==> src/rtl/axis_packetizer.sv <==
// AXI-Stream packetizer: registers the input stream and marks every PacketLength-th word with o_tlast.
// Define AXIS_PACKETIZER_HEADER_EN to put a header word (length, sequence number) in front of each packet.
module axis_packetizer #(
  parameter int DataWidth    = 32,
  parameter int PacketLength = 16,
  parameter int SeqWidth     = 8
) (
  input  logic                 aclk,
  input  logic                 areset,
  input  logic                 i_tvalid,
  output logic                 i_tready,
  input  logic [DataWidth-1:0] i_tdata,
  output logic                 o_tvalid,
  input  logic                 o_tready,
  output logic [DataWidth-1:0] o_tdata,
  output logic                 o_tlast,
  output logic [15:0]          pkt_count
);

  localparam int CntWidth = $clog2(PacketLength + 1);
  localparam logic [CntWidth-1:0] LastIdx = CntWidth'(PacketLength - 1);

  logic                 o_tvalid_reg, o_tvalid_next;
  logic [DataWidth-1:0] o_tdata_reg, o_tdata_next;
  logic                 o_tlast_reg, o_tlast_next;
  logic [15:0]          pkt_count_reg, pkt_count_next;
  logic [CntWidth-1:0]  wcnt_reg, wcnt_next;
  logic                 free;
  logic                 payload_load;

`ifdef AXIS_PACKETIZER_HEADER_EN
  typedef enum logic {HEADER, PAYLOAD} state_t;

  state_t               state_reg, state_next;
  logic [SeqWidth-1:0]  seq_reg, seq_next;
  logic [DataWidth-1:0] hdr_word;

  always_comb begin
    hdr_word                 = '0;
    hdr_word[15:0]           = 16'(PacketLength);
    hdr_word[16 +: SeqWidth] = seq_reg;
  end
`endif

  always_comb begin
    free           = ~o_tvalid_reg | o_tready;
    o_tvalid_next  = o_tvalid_reg & ~o_tready;
    o_tdata_next   = o_tdata_reg;
    o_tlast_next   = o_tlast_reg;
    wcnt_next      = wcnt_reg;
    pkt_count_next = pkt_count_reg + {15'd0, o_tvalid_reg & o_tready & o_tlast_reg};
`ifdef AXIS_PACKETIZER_HEADER_EN
    state_next     = state_reg;
    seq_next       = seq_reg;
    i_tready       = (state_reg == PAYLOAD) & free;
`else
    i_tready       = free;
`endif
    payload_load   = i_tvalid & i_tready;

    if (payload_load) begin
      o_tvalid_next = 1'b1;
      o_tdata_next  = i_tdata;
      if (wcnt_reg == LastIdx) begin
        o_tlast_next = 1'b1;
        wcnt_next    = '0;
`ifdef AXIS_PACKETIZER_HEADER_EN
        state_next   = HEADER;
`endif
      end else begin
        o_tlast_next = 1'b0;
        wcnt_next    = wcnt_reg + 1'b1;
      end
    end

`ifdef AXIS_PACKETIZER_HEADER_EN
    // The header is only emitted once a payload word is actually waiting.
    if (state_reg == HEADER && i_tvalid && free) begin
      o_tvalid_next = 1'b1;
      o_tdata_next  = hdr_word;
      o_tlast_next  = 1'b0;
      seq_next      = seq_reg + 1'b1;
      state_next    = PAYLOAD;
    end
`endif
  end

  always_ff @(posedge aclk) begin
    if (areset) begin
      o_tvalid_reg  <= 1'b0;
      o_tdata_reg   <= '0;
      o_tlast_reg   <= 1'b0;
      pkt_count_reg <= '0;
      wcnt_reg      <= '0;
`ifdef AXIS_PACKETIZER_HEADER_EN
      state_reg     <= HEADER;
      seq_reg       <= '0;
`endif
    end else begin
      o_tvalid_reg  <= o_tvalid_next;
      o_tdata_reg   <= o_tdata_next;
      o_tlast_reg   <= o_tlast_next;
      pkt_count_reg <= pkt_count_next;
      wcnt_reg      <= wcnt_next;
`ifdef AXIS_PACKETIZER_HEADER_EN
      state_reg     <= state_next;
      seq_reg       <= seq_next;
`endif
    end
  end

  assign o_tvalid  = o_tvalid_reg;
  assign o_tdata   = o_tdata_reg;
  assign o_tlast   = o_tlast_reg;
  assign pkt_count = pkt_count_reg;

endmodule

==> config.mk <==
export PLATFORM = asap7
export DESIGN_NAME = axis_packetizer
export DESIGN_NICKNAME = d
export VERILOG_FILES = /design/src/rtl/axis_packetizer.sv
export SDC_FILE = /design/constraint.sdc
export NUM_CORES = 1
export LEC_CHECK = 0
export ABC_AREA = 1
export BUFFER_PORTS_ARGS = -buffer_cell BUFx2_ASAP7_75t_R
export CAP_MARGIN = 20
export CORE_MARGIN = 2.5
export CORE_UTILIZATION = 47
export CORNER = TC
export CTS_CLUSTER_SIZE = 30
export DETAILED_ROUTE_END_ITERATION = 16
export MAX_ROUTING_LAYER = M5
export PLACE_DENSITY = 0.78
export REMOVE_ABC_BUFFERS = 1
export SLEW_MARGIN = 20
export SYNTH_ARGS = -nofsm -noshare
export SYNTH_HDL_FRONTEND = slang
export SYNTH_SLANG_ARGS = --single-unit
==> constraint.sdc <==
# times in ps, capacitances in fF
create_clock -name aclk -period 210 [get_ports aclk]
set_input_delay 10.5 -clock aclk [delete_from_list [all_inputs] [get_ports aclk]]
set_output_delay 10.5 -clock aclk [all_outputs]
set_load 3 [all_outputs]
==> asap7_excerpts/config.mk <==
# From asap7/config.mk (excerpt)
# The design's config.mk overrides what is set with ?=.
export DONT_USE_CELLS          = *x1p*_ASAP7* *xp*_ASAP7*
export DONT_USE_CELLS          += SDF* ICG*
export PLACE_DENSITY ?= 0.60
export MIN_ROUTING_LAYER       ?= M2
export MIN_CLK_ROUTING_LAYER   ?= M4
export MAX_ROUTING_LAYER       ?= M7
==> asap7_excerpts/tech.lef <==
# From asap7/lef/asap7_tech_1x_201209.lef (excerpt)
LAYER M1
  TYPE ROUTING ;
  DIRECTION VERTICAL ;
  PITCH 0.036 ;
  WIDTH 0.018 ;
END M1
LAYER M2
  TYPE ROUTING ;
  DIRECTION HORIZONTAL ;
  WIDTH 0.018 ;
  PITCH 0.045 0.036 ;
END M2
LAYER M3
  TYPE ROUTING ;
  DIRECTION VERTICAL ;
  PITCH 0.036 ;
  WIDTH 0.018 ;
END M3
LAYER M4
  TYPE ROUTING ;
  DIRECTION HORIZONTAL ;
  PITCH 0.048 ;
  WIDTH 0.024 ;
END M4
LAYER M5
  TYPE ROUTING ;
  DIRECTION VERTICAL ;
  PITCH 0.048 ;
  WIDTH 0.024 ;
END M5
LAYER M6
  TYPE ROUTING ;
  DIRECTION HORIZONTAL ;
  PITCH 0.064 ;
  WIDTH 0.032 ;
END M6
LAYER M7
  TYPE ROUTING ;
  DIRECTION VERTICAL ;
  PITCH 0.064 ;
  WIDTH 0.032 ;
  TYPE ROUTING ;
  DIRECTION VERTICAL ;
END M7
# From asap7/lef/asap7sc7p5t_28_R_1x_220121a.lef (excerpt)
SITE asap7sc7p5t
  CLASS CORE ;
  SIZE 0.054 BY 0.270 ;
END asap7sc7p5t
==> asap7_excerpts/setRC.tcl <==
# From asap7/setRC.tcl (excerpt)
# kohm/um and fF/um, for estimates until the routed wires are extracted.
set_layer_rc -layer M2 -resistance 4.62311E-02 -capacitance 1.84542E-01
set_layer_rc -layer M3 -resistance 3.63251E-02 -capacitance 1.53955E-01
set_layer_rc -layer M4 -resistance 2.03083E-02 -capacitance 1.89434E-01
set_layer_rc -layer M5 -resistance 1.93005E-02 -capacitance 1.71593E-01
set_layer_rc -layer M6 -resistance 1.18619E-02 -capacitance 1.76146E-01
set_layer_rc -layer M7 -resistance 1.25311E-02 -capacitance 1.47030E-01
set_wire_rc -signal -resistance 3.23151E-02 -capacitance 1.73323E-01
set_wire_rc -clock -resistance 5.13971E-02 -capacitance 1.44549E-01
==> asap7_excerpts/cells.lib <==
/* Parts of the Liberty data used for synthesis and timing (excerpt, values as in the source).
   Cells: for some kinds of gate, the type with the most total area after synthesis of run 1. It
   also covers part of the worst setup path after layout of run 1. Some of that path's arcs have
   their delay table, with only the index points near the path's slews and loads. Further tables are
   examples, with their first few index points only. Units and nominal conditions, the same in each
   file, are given once. Other cells, attributes and tables are omitted. */
/* asap7/lib/NLDM/asap7sc7p5t_AO_RVT_TT_nldm_211120.lib.gz */
library (asap7sc7p5t_AO_RVT_TT_nldm_211120) {
  delay_model : table_lookup;
  capacitive_load_unit (1,ff);
  leakage_power_unit : "1pW";
  time_unit : "1ps";
  voltage_unit : "1V";
  nom_temperature : 25;
  nom_voltage : 0.7;
  operating_conditions (PVT_0P7V_25C) {
    process : 1;
    temperature : 25;
    voltage : 0.7;
  }
  lu_table_template (delay_template_7x7_x1) {
    variable_1 : input_net_transition;
    variable_2 : total_output_net_capacitance;
  }
  cell (AO21x2_ASAP7_75t_R) {
    area : 0.10206;
    pin (Y) {
      direction : output;
      function : "(A1 * A2) + (B)";
      timing () {
        related_pin : "A1";
        timing_sense : positive_unate;
        timing_type : combinational;
        cell_fall (delay_template_7x7_x1) {
          index_1 ("10, 20");
          index_2 ("2.88, 5.76, 11.52");
          values ( \
            "29.1681, 34.9186, 45.0047", \
            "32.4551, 38.2093, 48.3022" \
          );
        }
      }
    }
    pin (A1) {
      direction : input;
      capacitance : 0.556339;
    }
    pin (A2) {
      direction : input;
      capacitance : 0.5718;
    }
    pin (B) {
      direction : input;
      capacitance : 0.572446;
    }
  }
}
/* asap7/lib/NLDM/asap7sc7p5t_INVBUF_RVT_TT_nldm_220122.lib.gz */
library (asap7sc7p5t_INVBUF_RVT_TT_nldm_211120) {
  lu_table_template (delay_template_7x7_x1) {
    variable_1 : input_net_transition;
    variable_2 : total_output_net_capacitance;
  }
  cell (BUFx6f_ASAP7_75t_R) {
    area : 0.1458;
    pin (Y) {
      direction : output;
      function : "A";
      timing () {
        related_pin : "A";
        timing_sense : positive_unate;
        timing_type : combinational;
        cell_fall (delay_template_7x7_x1) {
          index_1 ("20, 40");
          index_2 ("2.88, 5.76, 11.52");
          values ( \
            "21.2604, 23.4789, 27.2467", \
            "27.2737, 29.6023, 33.501" \
          );
        }
      }
    }
    pin (A) {
      direction : input;
      capacitance : 1.20287;
    }
  }
  cell (INVx1_ASAP7_75t_R) {
    area : 0.04374;
    leakage_power () {
      value : 51.1588;
    }
    pin (Y) {
      direction : output;
      function : "!A";
    }
    pin (A) {
      direction : input;
      capacitance : 0.619928;
    }
  }
}
/* asap7/lib/NLDM/asap7sc7p5t_OA_RVT_TT_nldm_211120.lib.gz */
library (asap7sc7p5t_OA_RVT_TT_nldm_211120) {
  cell (OA21x2_ASAP7_75t_R) {
    area : 0.10206;
    leakage_power () {
      value : 177.822;
    }
    pin (Y) {
      direction : output;
      function : "(A1 * B) + (A2 * B)";
    }
    pin (A1) {
      direction : input;
      capacitance : 0.554684;
    }
    pin (A2) {
      direction : input;
      capacitance : 0.584891;
    }
    pin (B) {
      direction : input;
      capacitance : 0.572654;
    }
  }
}
/* asap7/lib/NLDM/asap7sc7p5t_SEQ_RVT_TT_nldm_220123.lib */
library (asap7sc7p5t_SEQ_RVT_TT_nldm_220123) {
  power_lut_template (passive_power_template_7x1) {
    variable_1 : input_transition_time;
  }
  cell (DFFHQNx1_ASAP7_75t_R) {
    area : 0.2916;
    leakage_power () {
      value : 229.737;
    }
    pin (QN) {
      direction : output;
      function : "IQN";
    }
    pin (CLK) {
      direction : input;
      capacitance : 0.474736;
      internal_power () {
        when : "(!D * !QN)";
        fall_power (passive_power_template_7x1) {
          index_1 ("5, 10");
          values ( \
            "0.573837, 0.570405" \
          );
        }
      }
    }
    pin (D) {
      direction : input;
      capacitance : 0.558822;
    }
    ff (IQN,IQNN) {
      clocked_on : "CLK";
      next_state : "!D";
    }
  }
}
/* asap7/lib/NLDM/asap7sc7p5t_SIMPLE_RVT_TT_nldm_211120.lib.gz */
library (asap7sc7p5t_SIMPLE_RVT_TT_nldm_211120) {
  lu_table_template (delay_template_7x7_x1) {
    variable_1 : input_net_transition;
    variable_2 : total_output_net_capacitance;
  }
  cell (AND2x2_ASAP7_75t_R) {
    area : 0.08748;
    pin (Y) {
      direction : output;
      function : "(A * B)";
      timing () {
        related_pin : "B";
        timing_sense : positive_unate;
        timing_type : combinational;
        cell_fall (delay_template_7x7_x1) {
          index_1 ("20, 40, 80");
          index_2 ("1.44, 2.88");
          values ( \
            "24.3725, 27.4639", \
            "30.8326, 34.0313", \
            "39.9316, 43.3393" \
          );
        }
      }
    }
    pin (A) {
      direction : input;
      capacitance : 0.483326;
    }
    pin (B) {
      direction : input;
      capacitance : 0.526322;
    }
  }
  cell (NOR2x1_ASAP7_75t_R) {
    area : 0.08748;
    leakage_power () {
      value : 82.0628;
    }
    pin (Y) {
      direction : output;
      function : "(!A * !B)";
      timing () {
        related_pin : "A";
        timing_sense : negative_unate;
        timing_type : combinational;
        cell_rise (delay_template_7x7_x1) {
          index_1 ("5, 10, 20");
          index_2 ("0.72, 1.44");
          values ( \
            "9.49606, 12.3667", \
            "11.0345, 13.9278", \
            "13.4771, 16.6966" \
          );
        }
      }
    }
    pin (A) {
      direction : input;
      capacitance : 1.00136;
    }
    pin (B) {
      direction : input;
      capacitance : 1.01718;
    }
  }
}
[Use of the excerpt's cells after synthesis of run 1]
Instances and area
  DFFHQNx1: number 55, area of all instances 16.038 µm²
  OA21x2: number 70, area of all instances 7.144 µm²
  INVx1: number 57, area of all instances 2.493 µm²
  NOR2x1: number 18, area of all instances 1.575 µm²
  AND2x2: number 3, area of all instances 0.262 µm²
  BUFx6f: number 1, area of all instances 0.146 µm²
  AO21x2: number 1, area of all instances 0.102 µm²
  other types (15): number 75, area of all instances 7.640 µm²
  all cells: number 280, area of all instances 35.400 µm²

[Cell delays on the worst setup path of the routed design of run 1]
Loads are pin plus wire capacitance. Wire resistance can move a delay away from a plain table lookup.
Start of the path
  path type: register -> register
  clock arrival at the launching flip-flop: 57.5 ps
Arc by arc
  DFFHQNx1: timing arc CLK->QN, transitions rise->rise, wire delay to the input 0.0 ps, input transition 46.0 ps, fanout 2, output load 3.93 fF, cell delay 75.9 ps, arrival at the output 133.4 ps
  INVx3: timing arc A->Y, transitions rise->fall, wire delay to the input 0.3 ps, input transition 47.1 ps, fanout 2, output load 1.33 fF, cell delay 11.1 ps, arrival at the output 144.9 ps
  AO21x2: timing arc A1->Y, transitions fall->fall, wire delay to the input 0.1 ps, input transition 12.4 ps, fanout 4, output load 4.93 fF, cell delay 33.8 ps, arrival at the output 178.7 ps
  BUFx6f: timing arc A->Y, transitions fall->fall, wire delay to the input 0.3 ps, input transition 24.1 ps, fanout 3, output load 2.59 fF, cell delay 22.2 ps, arrival at the output 201.2 ps
  OR4x1: timing arc A->Y, transitions fall->fall, wire delay to the input 0.1 ps, input transition 7.9 ps, fanout 3, output load 2.31 fF, cell delay 40.1 ps, arrival at the output 241.5 ps
  AND2x2: timing arc B->Y, transitions fall->fall, wire delay to the input 0.2 ps, input transition 26.4 ps, fanout 1, output load 1.14 fF, cell delay 25.8 ps, arrival at the output 267.5 ps
  NOR2x1: timing arc A->Y, transitions fall->rise, wire delay to the input 0.1 ps, input transition 9.4 ps, fanout 1, output load 0.66 fF, cell delay 10.6 ps, arrival at the output 278.1 ps
At the end point
  arrival time: 278.2 ps
  required time: 258.8 ps
  setup slack: -19.4 ps

==> results_tabular.tex, run 1 <==
\begin{tabular}{lr}
\hline
Metric & Value \\
\hline
\multicolumn{2}{l}{\textbf{STA}} \\
\quad Smallest setup slack after layout & -19.41 ps \\
\quad Final setup skew & 5.953 ps \\
\quad Fmax & 4.359 GHz \\
\quad Minimum clock period & 229.4 ps \\
\quad Slew at the pin closest to its max-slew limit & 73.84 ps \\
\quad Portion of the clock cycle consumed by the worst path in the final layout & 1.092 \\
\quad Worst slew margin & 0.7692 \\
\quad Final hold vios & 0 \\
\quad Setup violation total in the final timing report & 54 \\
\quad Max-slew violations & 0 \\
\quad Setup repair after global routing missed its margin & yes \\
\multicolumn{2}{l}{\textbf{Clock network}} \\
\quad H-tree lvl count & 2 \\
\quad Clock slew at reported path FFs & 46 ps \\
\quad Max Root-Sink Buffers & 2 \\
\quad Master cell of the clock root buffer & BUFx2 \\
\quad Number of clock sinks seen by CTS & 55 \\
\quad Number of clock buffers inserted by TritonCTS & 5 \\
\quad TritonCTS clock tree & done \\
\quad Latest clock arrival within the worst-skew pair & 58 ps \\
\multicolumn{2}{l}{\textbf{GRT}} \\
\quad Via count of the first global-routing pass & just under 3000 \\
\quad GR Overflow Total & 0 \\
\quad Wire length of the first global-routing pass & 1.468 mm \\
\quad Combined global-route utilization of all metal layers & 0.07986 \\
\quad Maximum number of pins on one net before global-route repair & 46 \\
\multicolumn{2}{l}{\textbf{Route}} \\
\quad Initial detailed-routing violation count & 51 \\
\quad Final ANT Viol Nets & 0 \\
\quad Via count & 2986 \\
\quad Detail-routed via count per cell & around 5.7 \\
\quad Average wire per cell in the routed design & 1.797 microns \\
\quad DRT Wirelength & 949 microns \\
\quad Remaining DRCs & 0 \\
\quad DR pass1 iterations & 2 \\
\multicolumn{2}{l}{\textbf{Critical path}} \\
\quad Endpoint arrival time on the critical path & 278 ps \\
\quad Worst-path maximum fanout & 4 \\
\quad Worst setup path category & reg -> reg \\
\quad Type of element capturing the critical path & flop \\
\quad Type of element launching the critical path & flop \\
\quad Worst Path Required & 259 ps \\
\multicolumn{2}{l}{\textbf{Power and ir drop}} \\
\quad Switching fraction of total power & 0.2542 \\
\quad Peak supply drop & 3.487 mV \\
\quad Clock share of power & 0.255 \\
\quad Combinational power share & 0.229 \\
\quad Cell internal power dissipation & 477.0 uW \\
\quad Power density normalized to cell area & 11990 mW/mm\^{}2 \\
\quad Share of total power in sequential cells & 0.516 \\
\quad Net switching power & 162.6 uW \\
\quad Standby leakage power & 0.05130 uW \\
\multicolumn{2}{l}{\textbf{Final layout}} \\
\quad Growth of design area from synthesis to finish & 50.74\% \\
\quad Number of standard cells in the final layout excluding fillers & 528 \\
\quad Number of nets in the layout & slightly above 500 \\
\quad Antenna cells & 0 \\
\quad Fraction of final layout cells sized beyond drive strength 1 & 0.6223 \\
\quad Max reg flops & 32 \\
\quad Utilization after layout & 0.7379 \\
\multicolumn{2}{l}{\textbf{Yosys}} \\
\quad Synthesized instance count & 280 \\
\quad Commonest cells in the netlist & OA21x2, INVx1, DFFHQNx1 \\
\quad Share of synthesized registers carrying an async set or reset & 0 \\
\quad Warnings from Yosys & 1 \\
\quad Seq/Total Area, Yosys & 0.4530 \\
\quad Mapped Avg Cell Area & roughly 0.13 sq um \\
\quad Area of the mapped netlist & 35.40 sq um \\
\quad Library cells used by synthesis & 22 \\
\quad Synthesized flop and latch total & 55 \\
\quad Ys flop type & DFFHQNx1 \\
\quad Most numerous cell in the Yosys netlist & OA21x2 \\
\quad Library cell occupying the most area in the post-synthesis netlist & DFFHQNx1 \\
\quad Fraction of synthesized cell area taken by the top area cell type & 0.4530 \\
\quad Leading post-synthesis cells by cell area & DFFHQNx1, OA21x2, INVx1 \\
\multicolumn{2}{l}{\textbf{Outcome}} \\
\quad Violations in the final reports & negative setup slack \\
\quad Status & finished with violations \\
\multicolumn{2}{l}{\textbf{Placement}} \\
\quad Placed cell count & between 400 and 500 \\
\quad Post-DP HPWL & 636 microns \\
\quad Port Buffer Count & 86 \\
\quad Placer congestion estimate & 0.5370 \\
\quad Place WS & -17.07 ps \\
\multicolumn{2}{l}{\textbf{Floorplanning}} \\
\quad Width of the chip & 13.68 microns \\
\quad Number of cell rows & 31 \\
\quad Starting utilization of the core area & 0.4895 \\
\quad Number of top-level design ports & 87 \\
\quad Standard cell core area & 72.32 sq um \\
\quad Die Area & between 150 and 200 sq um \\
\quad Height of the die & 13.68 microns \\
\multicolumn{2}{l}{\textbf{Hold path}} \\
\quad Kind of path behind the tightest hold check & in -> reg \\
\multicolumn{2}{l}{\textbf{Run}} \\
\quad Maxcap violations & 0 \\
\hline
\end{tabular}
==> layer usage <==
metal | wire length [microns] | track usage | vias to the layer above
M4 | 107 | 0.02955 | 41
M1 | - | - | 1254
M6 | 0 | - | 0
M5 | 49 | 0.01693 | 0
M7 | 0 | - | -
M2 | 372 | 0.1327 | 1533
M3 | 419 | 0.1195 | 158
==> final cells by class <==
cell class,instances,area (sq um)
inverter,61,2.799
tap,62,1.808
clock buffer,6,0.8019
sequential,55,16.04
multi-input combinational,152,16.02
timing repair buffer,192,15.89
fill,347,18.95
==> worst max-delay path, cell delays in order, from the launching register on <==
cell	delay (ps)
DFFHQNx1	76
INVx3	11
AO21x2	34
BUFx6f	22
OR4x1	40
AND2x2	26
NOR2x1	11
==> placed cells by master, fill, tap and decap left out <==
master    count
NAND2x2       4
AO21x1        7
AO21x2        1
NOR2x2        5
OAI21x1       5
NOR3x1        3
NAND3x2       1
OR4x1         2
BUFx10        1
INVx1        53
AND3x1        9
DFFHQNx1     55
INVx3         1
BUFx3        23
OR3x1         5
BUFx12f       2
NAND2x1      11
NOR2x1       14
AND2x2        3
OA21x2       70
AOI21x1       7
BUFx4         1
BUFx24        1
BUFx2       156
BUFx6f       14
INVx2         7
NAND3x1       5
==> path summary, 6_finish.rpt <==
path          startpoint      endpoint  slack [ps]  depth (start not counted)
max             o_tvalid   wcnt_reg[3]         -19                          6
min             o_tready  pkt_count[0]           4                          4
max reg2reg     o_tvalid   wcnt_reg[3]         -19                          6
min reg2reg  wcnt_reg[4]   wcnt_reg[4]          54                          1
==> power by group through the flow <==
stage / Combinational (uW) / Clock [uW] / Sequential, uW
6_report: 147 / 163 / 330
5_1_grt: 153 / 173 / 331
4_1_cts: 139 / 166 / 329
3_5_place_dp: 108 / 0 / 343
3_3_place_gp: 107 / 0 / 343
2_1_floorplan: 67.8 / 0 / 343
==> kinds of logic after synthesis <==
kind of cell	Yosys count	share of synthesized area
buf+inv	73	0.1042
simple gates	62	0.1812
compound gates	90	0.2615
flops	55	0.4530
==> through the flow <==
stage	total power [uW]	hold slack (ps)	instance area, sq um	setup TNS (ps)
2_1_floorplan	410.6	5.209	34.45	-3802
3_3_place_gp	450.7	37.39	44.63	-241.6
3_5_place_dp	451.6	37.85	44.63	-316.9
4_1_cts	634.0	0.09114	52.07	-456.1
5_1_grt	657.2	1.647	53.36	-793.9
6_report	639.6	3.896	53.36	-478.8
==> timing repair <==
action                                 CTS  global route
gates cloned                             2             2
hold buffers                            69             1
setup buffers                            7             3
gates resized for setup                 15            27
setup endpoints to repair               50            58
endpoints found under the hold margin   40             1
pin swaps                               28            15
(Power assumes the default switching activity.)
==> inputs of run 2 (changes only) <==
HOLD_SLACK_MARGIN = 15.0   (was unset)
==> run 2 against run 1 <==
  * The flow still finishes with violations (negative setup slack)
  * Fmax shrank 0.33%
  * Global-route usage grew 0.34 points
  * Non-clock buffer count grew 30
  * Clock power is essentially flat
  * Combinational power grew 6%
  * Critical path depth is the same
  * Core utilization grew 2.8 points
  * Critical path type unchanged
  * Largest power group unchanged
==> results_tabular.tex, run 2 (synthesis results as in run 1) <==
\begin{tabular}{lr}
\hline
Metric & Value \\
\hline
\multicolumn{2}{l}{\textbf{Outcome}} \\
\quad Status & finished with violations \\
\quad Violations in the final reports & negative setup slack \\
\multicolumn{2}{l}{\textbf{STA}} \\
\quad Worst slew margin & 0.6812 (-0.08807) \\
\quad Minimum clock period & 230.2 ps (+0.7523 ps) \\
\quad Final setup skew & 6.346 ps (+0.3929 ps) \\
\quad Slew at the pin closest to its max-slew limit & 102.0 ps (+28.18 ps) \\
\quad Fmax & 4.345 GHz (-0.33\%) \\
\quad Portion of the clock cycle consumed by the worst path in the final layout & 1.096 (+0.003582) \\
\quad Final sum of negative setup slack & -475.6 ps (+3.185 ps) \\
\quad Setup violation total in the final timing report & 54 (unchanged) \\
\quad Smallest setup slack after layout & -20.16 ps (-0.7523 ps) \\
\quad Final hold vios & 0 (unchanged) \\
\quad Max-slew violations & 0 (unchanged) \\
\quad Setup repair after global routing missed its margin & yes \\
\multicolumn{2}{l}{\textbf{Placement}} \\
\quad Post-DP HPWL & 636 microns (unchanged) \\
\quad Port Buffer Count & 86 (unchanged) \\
\quad Placer congestion estimate & 0.5370 (unchanged) \\
\quad Placed cell count & 438 (unchanged) \\
\quad Place WS & -17.07 ps (unchanged) \\
\multicolumn{2}{l}{\textbf{Route}} \\
\quad Amount of wire on M3 after detailed routing & 455 microns (+8.6\%) \\
\quad Average wire per cell in the routed design & 1.814 microns (+0.91\%) \\
\quad Via count & 3179 (+6.5\%) \\
\quad Initial detailed-routing violation count & 58 (+14\%) \\
\quad Final ANT Viol Nets & 0 (unchanged) \\
\quad Detail-routed via count per cell & 5.697 (+0.74\%) \\
\quad M2 WL & 388 microns (+4.3\%) \\
\quad Remaining DRCs & 0 (unchanged) \\
\quad DR pass1 iterations & 2 (unchanged) \\
\quad DRT Wirelength & 1.012 mm (+6.6\%) \\
\quad M4 Wirelength & 112 microns (+4.7\%) \\
\multicolumn{2}{l}{\textbf{Final layout}} \\
\quad Antenna cells & 0 (unchanged) \\
\quad Most common library cell in the layout ignoring fill and taps & BUFx2 \\
\quad Number of nets in the layout & 533 (+6.0\%) \\
\quad Max reg flops & 32 (unchanged) \\
\quad Fill cell count & 337 (-2.9\%) \\
\quad Fraction of final layout cells sized beyond drive strength 1 & 0.6391 (+0.01680) \\
\quad Utilization after layout & 0.7663 (+0.02843) \\
\quad Growth of design area from synthesis to finish & 56.55\% \\
\quad Commonest non-fill, non-tap cells in the layout & BUFx2, OA21x2, DFFHQNx1 \\
\quad Number of standard cells in the final layout excluding fillers & 558 (+5.7\%) \\
\multicolumn{2}{l}{\textbf{Clock network}} \\
\quad TritonCTS clock tree & done \\
\quad Number of clock buffers inserted by TritonCTS & 5 (unchanged) \\
\quad Clock slew at reported path FFs & 47 ps (about the same) \\
\quad H-tree lvl count & 2 (unchanged) \\
\quad Master cell of the clock root buffer & BUFx2 \\
\quad Max Root-Sink Buffers & 2 (unchanged) \\
\quad Latest clock arrival within the worst-skew pair & 58 ps (about the same) \\
\quad Number of clock sinks seen by CTS & 55 (unchanged) \\
\multicolumn{2}{l}{\textbf{Hold path}} \\
\quad Kind of path behind the tightest hold check & in -> reg \\
\multicolumn{2}{l}{\textbf{Floorplanning}} \\
\quad Width of the chip & 13.68 microns (unchanged) \\
\quad Standard cell core area & 72.32 sq um (unchanged) \\
\quad Number of cell rows & 31 (unchanged) \\
\quad Die Area & 187.1 sq um (unchanged) \\
\quad Height of the die & 13.68 microns (unchanged) \\
\quad Number of top-level design ports & 87 (unchanged) \\
\quad Starting utilization of the core area & 0.4895 (unchanged) \\
\multicolumn{2}{l}{\textbf{GRT}} \\
\quad GR Overflow Total & 0 (unchanged) \\
\quad Via count of the first global-routing pass & 3031 (+4.6\%) \\
\quad Maximum number of pins on one net before global-route repair & 46 (unchanged) \\
\quad Combined global-route utilization of all metal layers & 0.08322 (+0.003354) \\
\quad Wire length of the first global-routing pass & 1.530 mm (+4.2\%) \\
\multicolumn{2}{l}{\textbf{Critical path}} \\
\quad Worst-path maximum fanout & 4 (unchanged) \\
\quad Type of element launching the critical path & flop \\
\quad Worst setup path category & reg -> reg \\
\quad Type of element capturing the critical path & flop \\
\quad Endpoint arrival time on the critical path & 279 ps (about the same) \\
\quad Worst Path Required & 259 ps (about the same) \\
\multicolumn{2}{l}{\textbf{Power and ir drop}} \\
\quad Standby leakage power & 0.05320 uW (+3.7\%) \\
\quad Peak supply drop & 3.427 mV (-1.7\%) \\
\quad Power density normalized to cell area & 11740 mW/mm\^{}2 (-2.1\%) \\
\quad Total Power & 650.4 uW (+1.7\%) \\
\multicolumn{2}{l}{\textbf{Run}} \\
\quad Maxcap violations & 0 (unchanged) \\
\hline
\end{tabular}
## run 2: cell count changes in the layout (fill, tap and decap cells not counted), sizes merged
cell	change
BUF	+30
## run 2: worst max-delay path, stage by stage, from the launching register on
cell      delay, ps
DFFHQNx1         76
INVx3            11
AO21x2           34
BUFx6f           22
OR4x1            40
AND2x2           26
NOR2x1           11
## run 2: metal layers
metal,up-vias,global-route usage,part of all wire
M6,0,-,0
M3,184,0.1254,0.45
M1,1314,-,-
M7,-,-,0
M4,43,0.02955,0.11
M5,0,0.01913,0.054
M2,1638,0.1370,0.38
## run 2: where the power goes
group	total, uW	internal, uW	switching, uW	leakage [uW]
clock	164	71.8	92.6	0.00106
combinational	156	88.3	68.0	0.0398
sequential	330	324	5.89	0.0123
total	650	484	167	0.0532
## run 2: worst paths after layout
check / start / end / slack, ps / cells past startpoint
max: o_tvalid / wcnt_reg[3] / -20 / 6
min: i_tdata[25] / o_tdata[25] / 18 / 5
max reg2reg: o_tvalid / wcnt_reg[3] / -20 / 6
min reg2reg: wcnt_reg[4] / wcnt_reg[4] / 55 / 1
## run 2: what timing repair did
action / in CTS / in global routing
hold buffers: 88 / 12
gates cloned: 2 / 2
setup buffers: 7 / 3
resized for setup: 15 / 24
hold endpoints to repair: 55 / 12
pin swaps: 28 / 18
endpoints found under the setup margin: 50 / 58
## run 2: layout make-up
| class | count | area [sq um] | area share |
|---|---|---|---|
| multi-input cells | 152 | 15.91 | 0.2870 |
| repair buffers | 222 | 18.08 | 0.3262 |
| flip-flops and latches | 55 | 16.04 | 0.2894 |
| well taps | 62 | 1.808 | 0.03262 |
| inverters | 61 | 2.785 | 0.05025 |
| clock buffers | 6 | 0.8019 | 0.01447 |
## run 2: stage by stage
stage               hold WS, ps  area, sq um
floorplan                 5.209        34.45
global placement          37.39        44.63
detailed placement        37.85        44.63
CTS                       15.11        53.45
global route              15.68        55.42
finish                    17.55        55.42
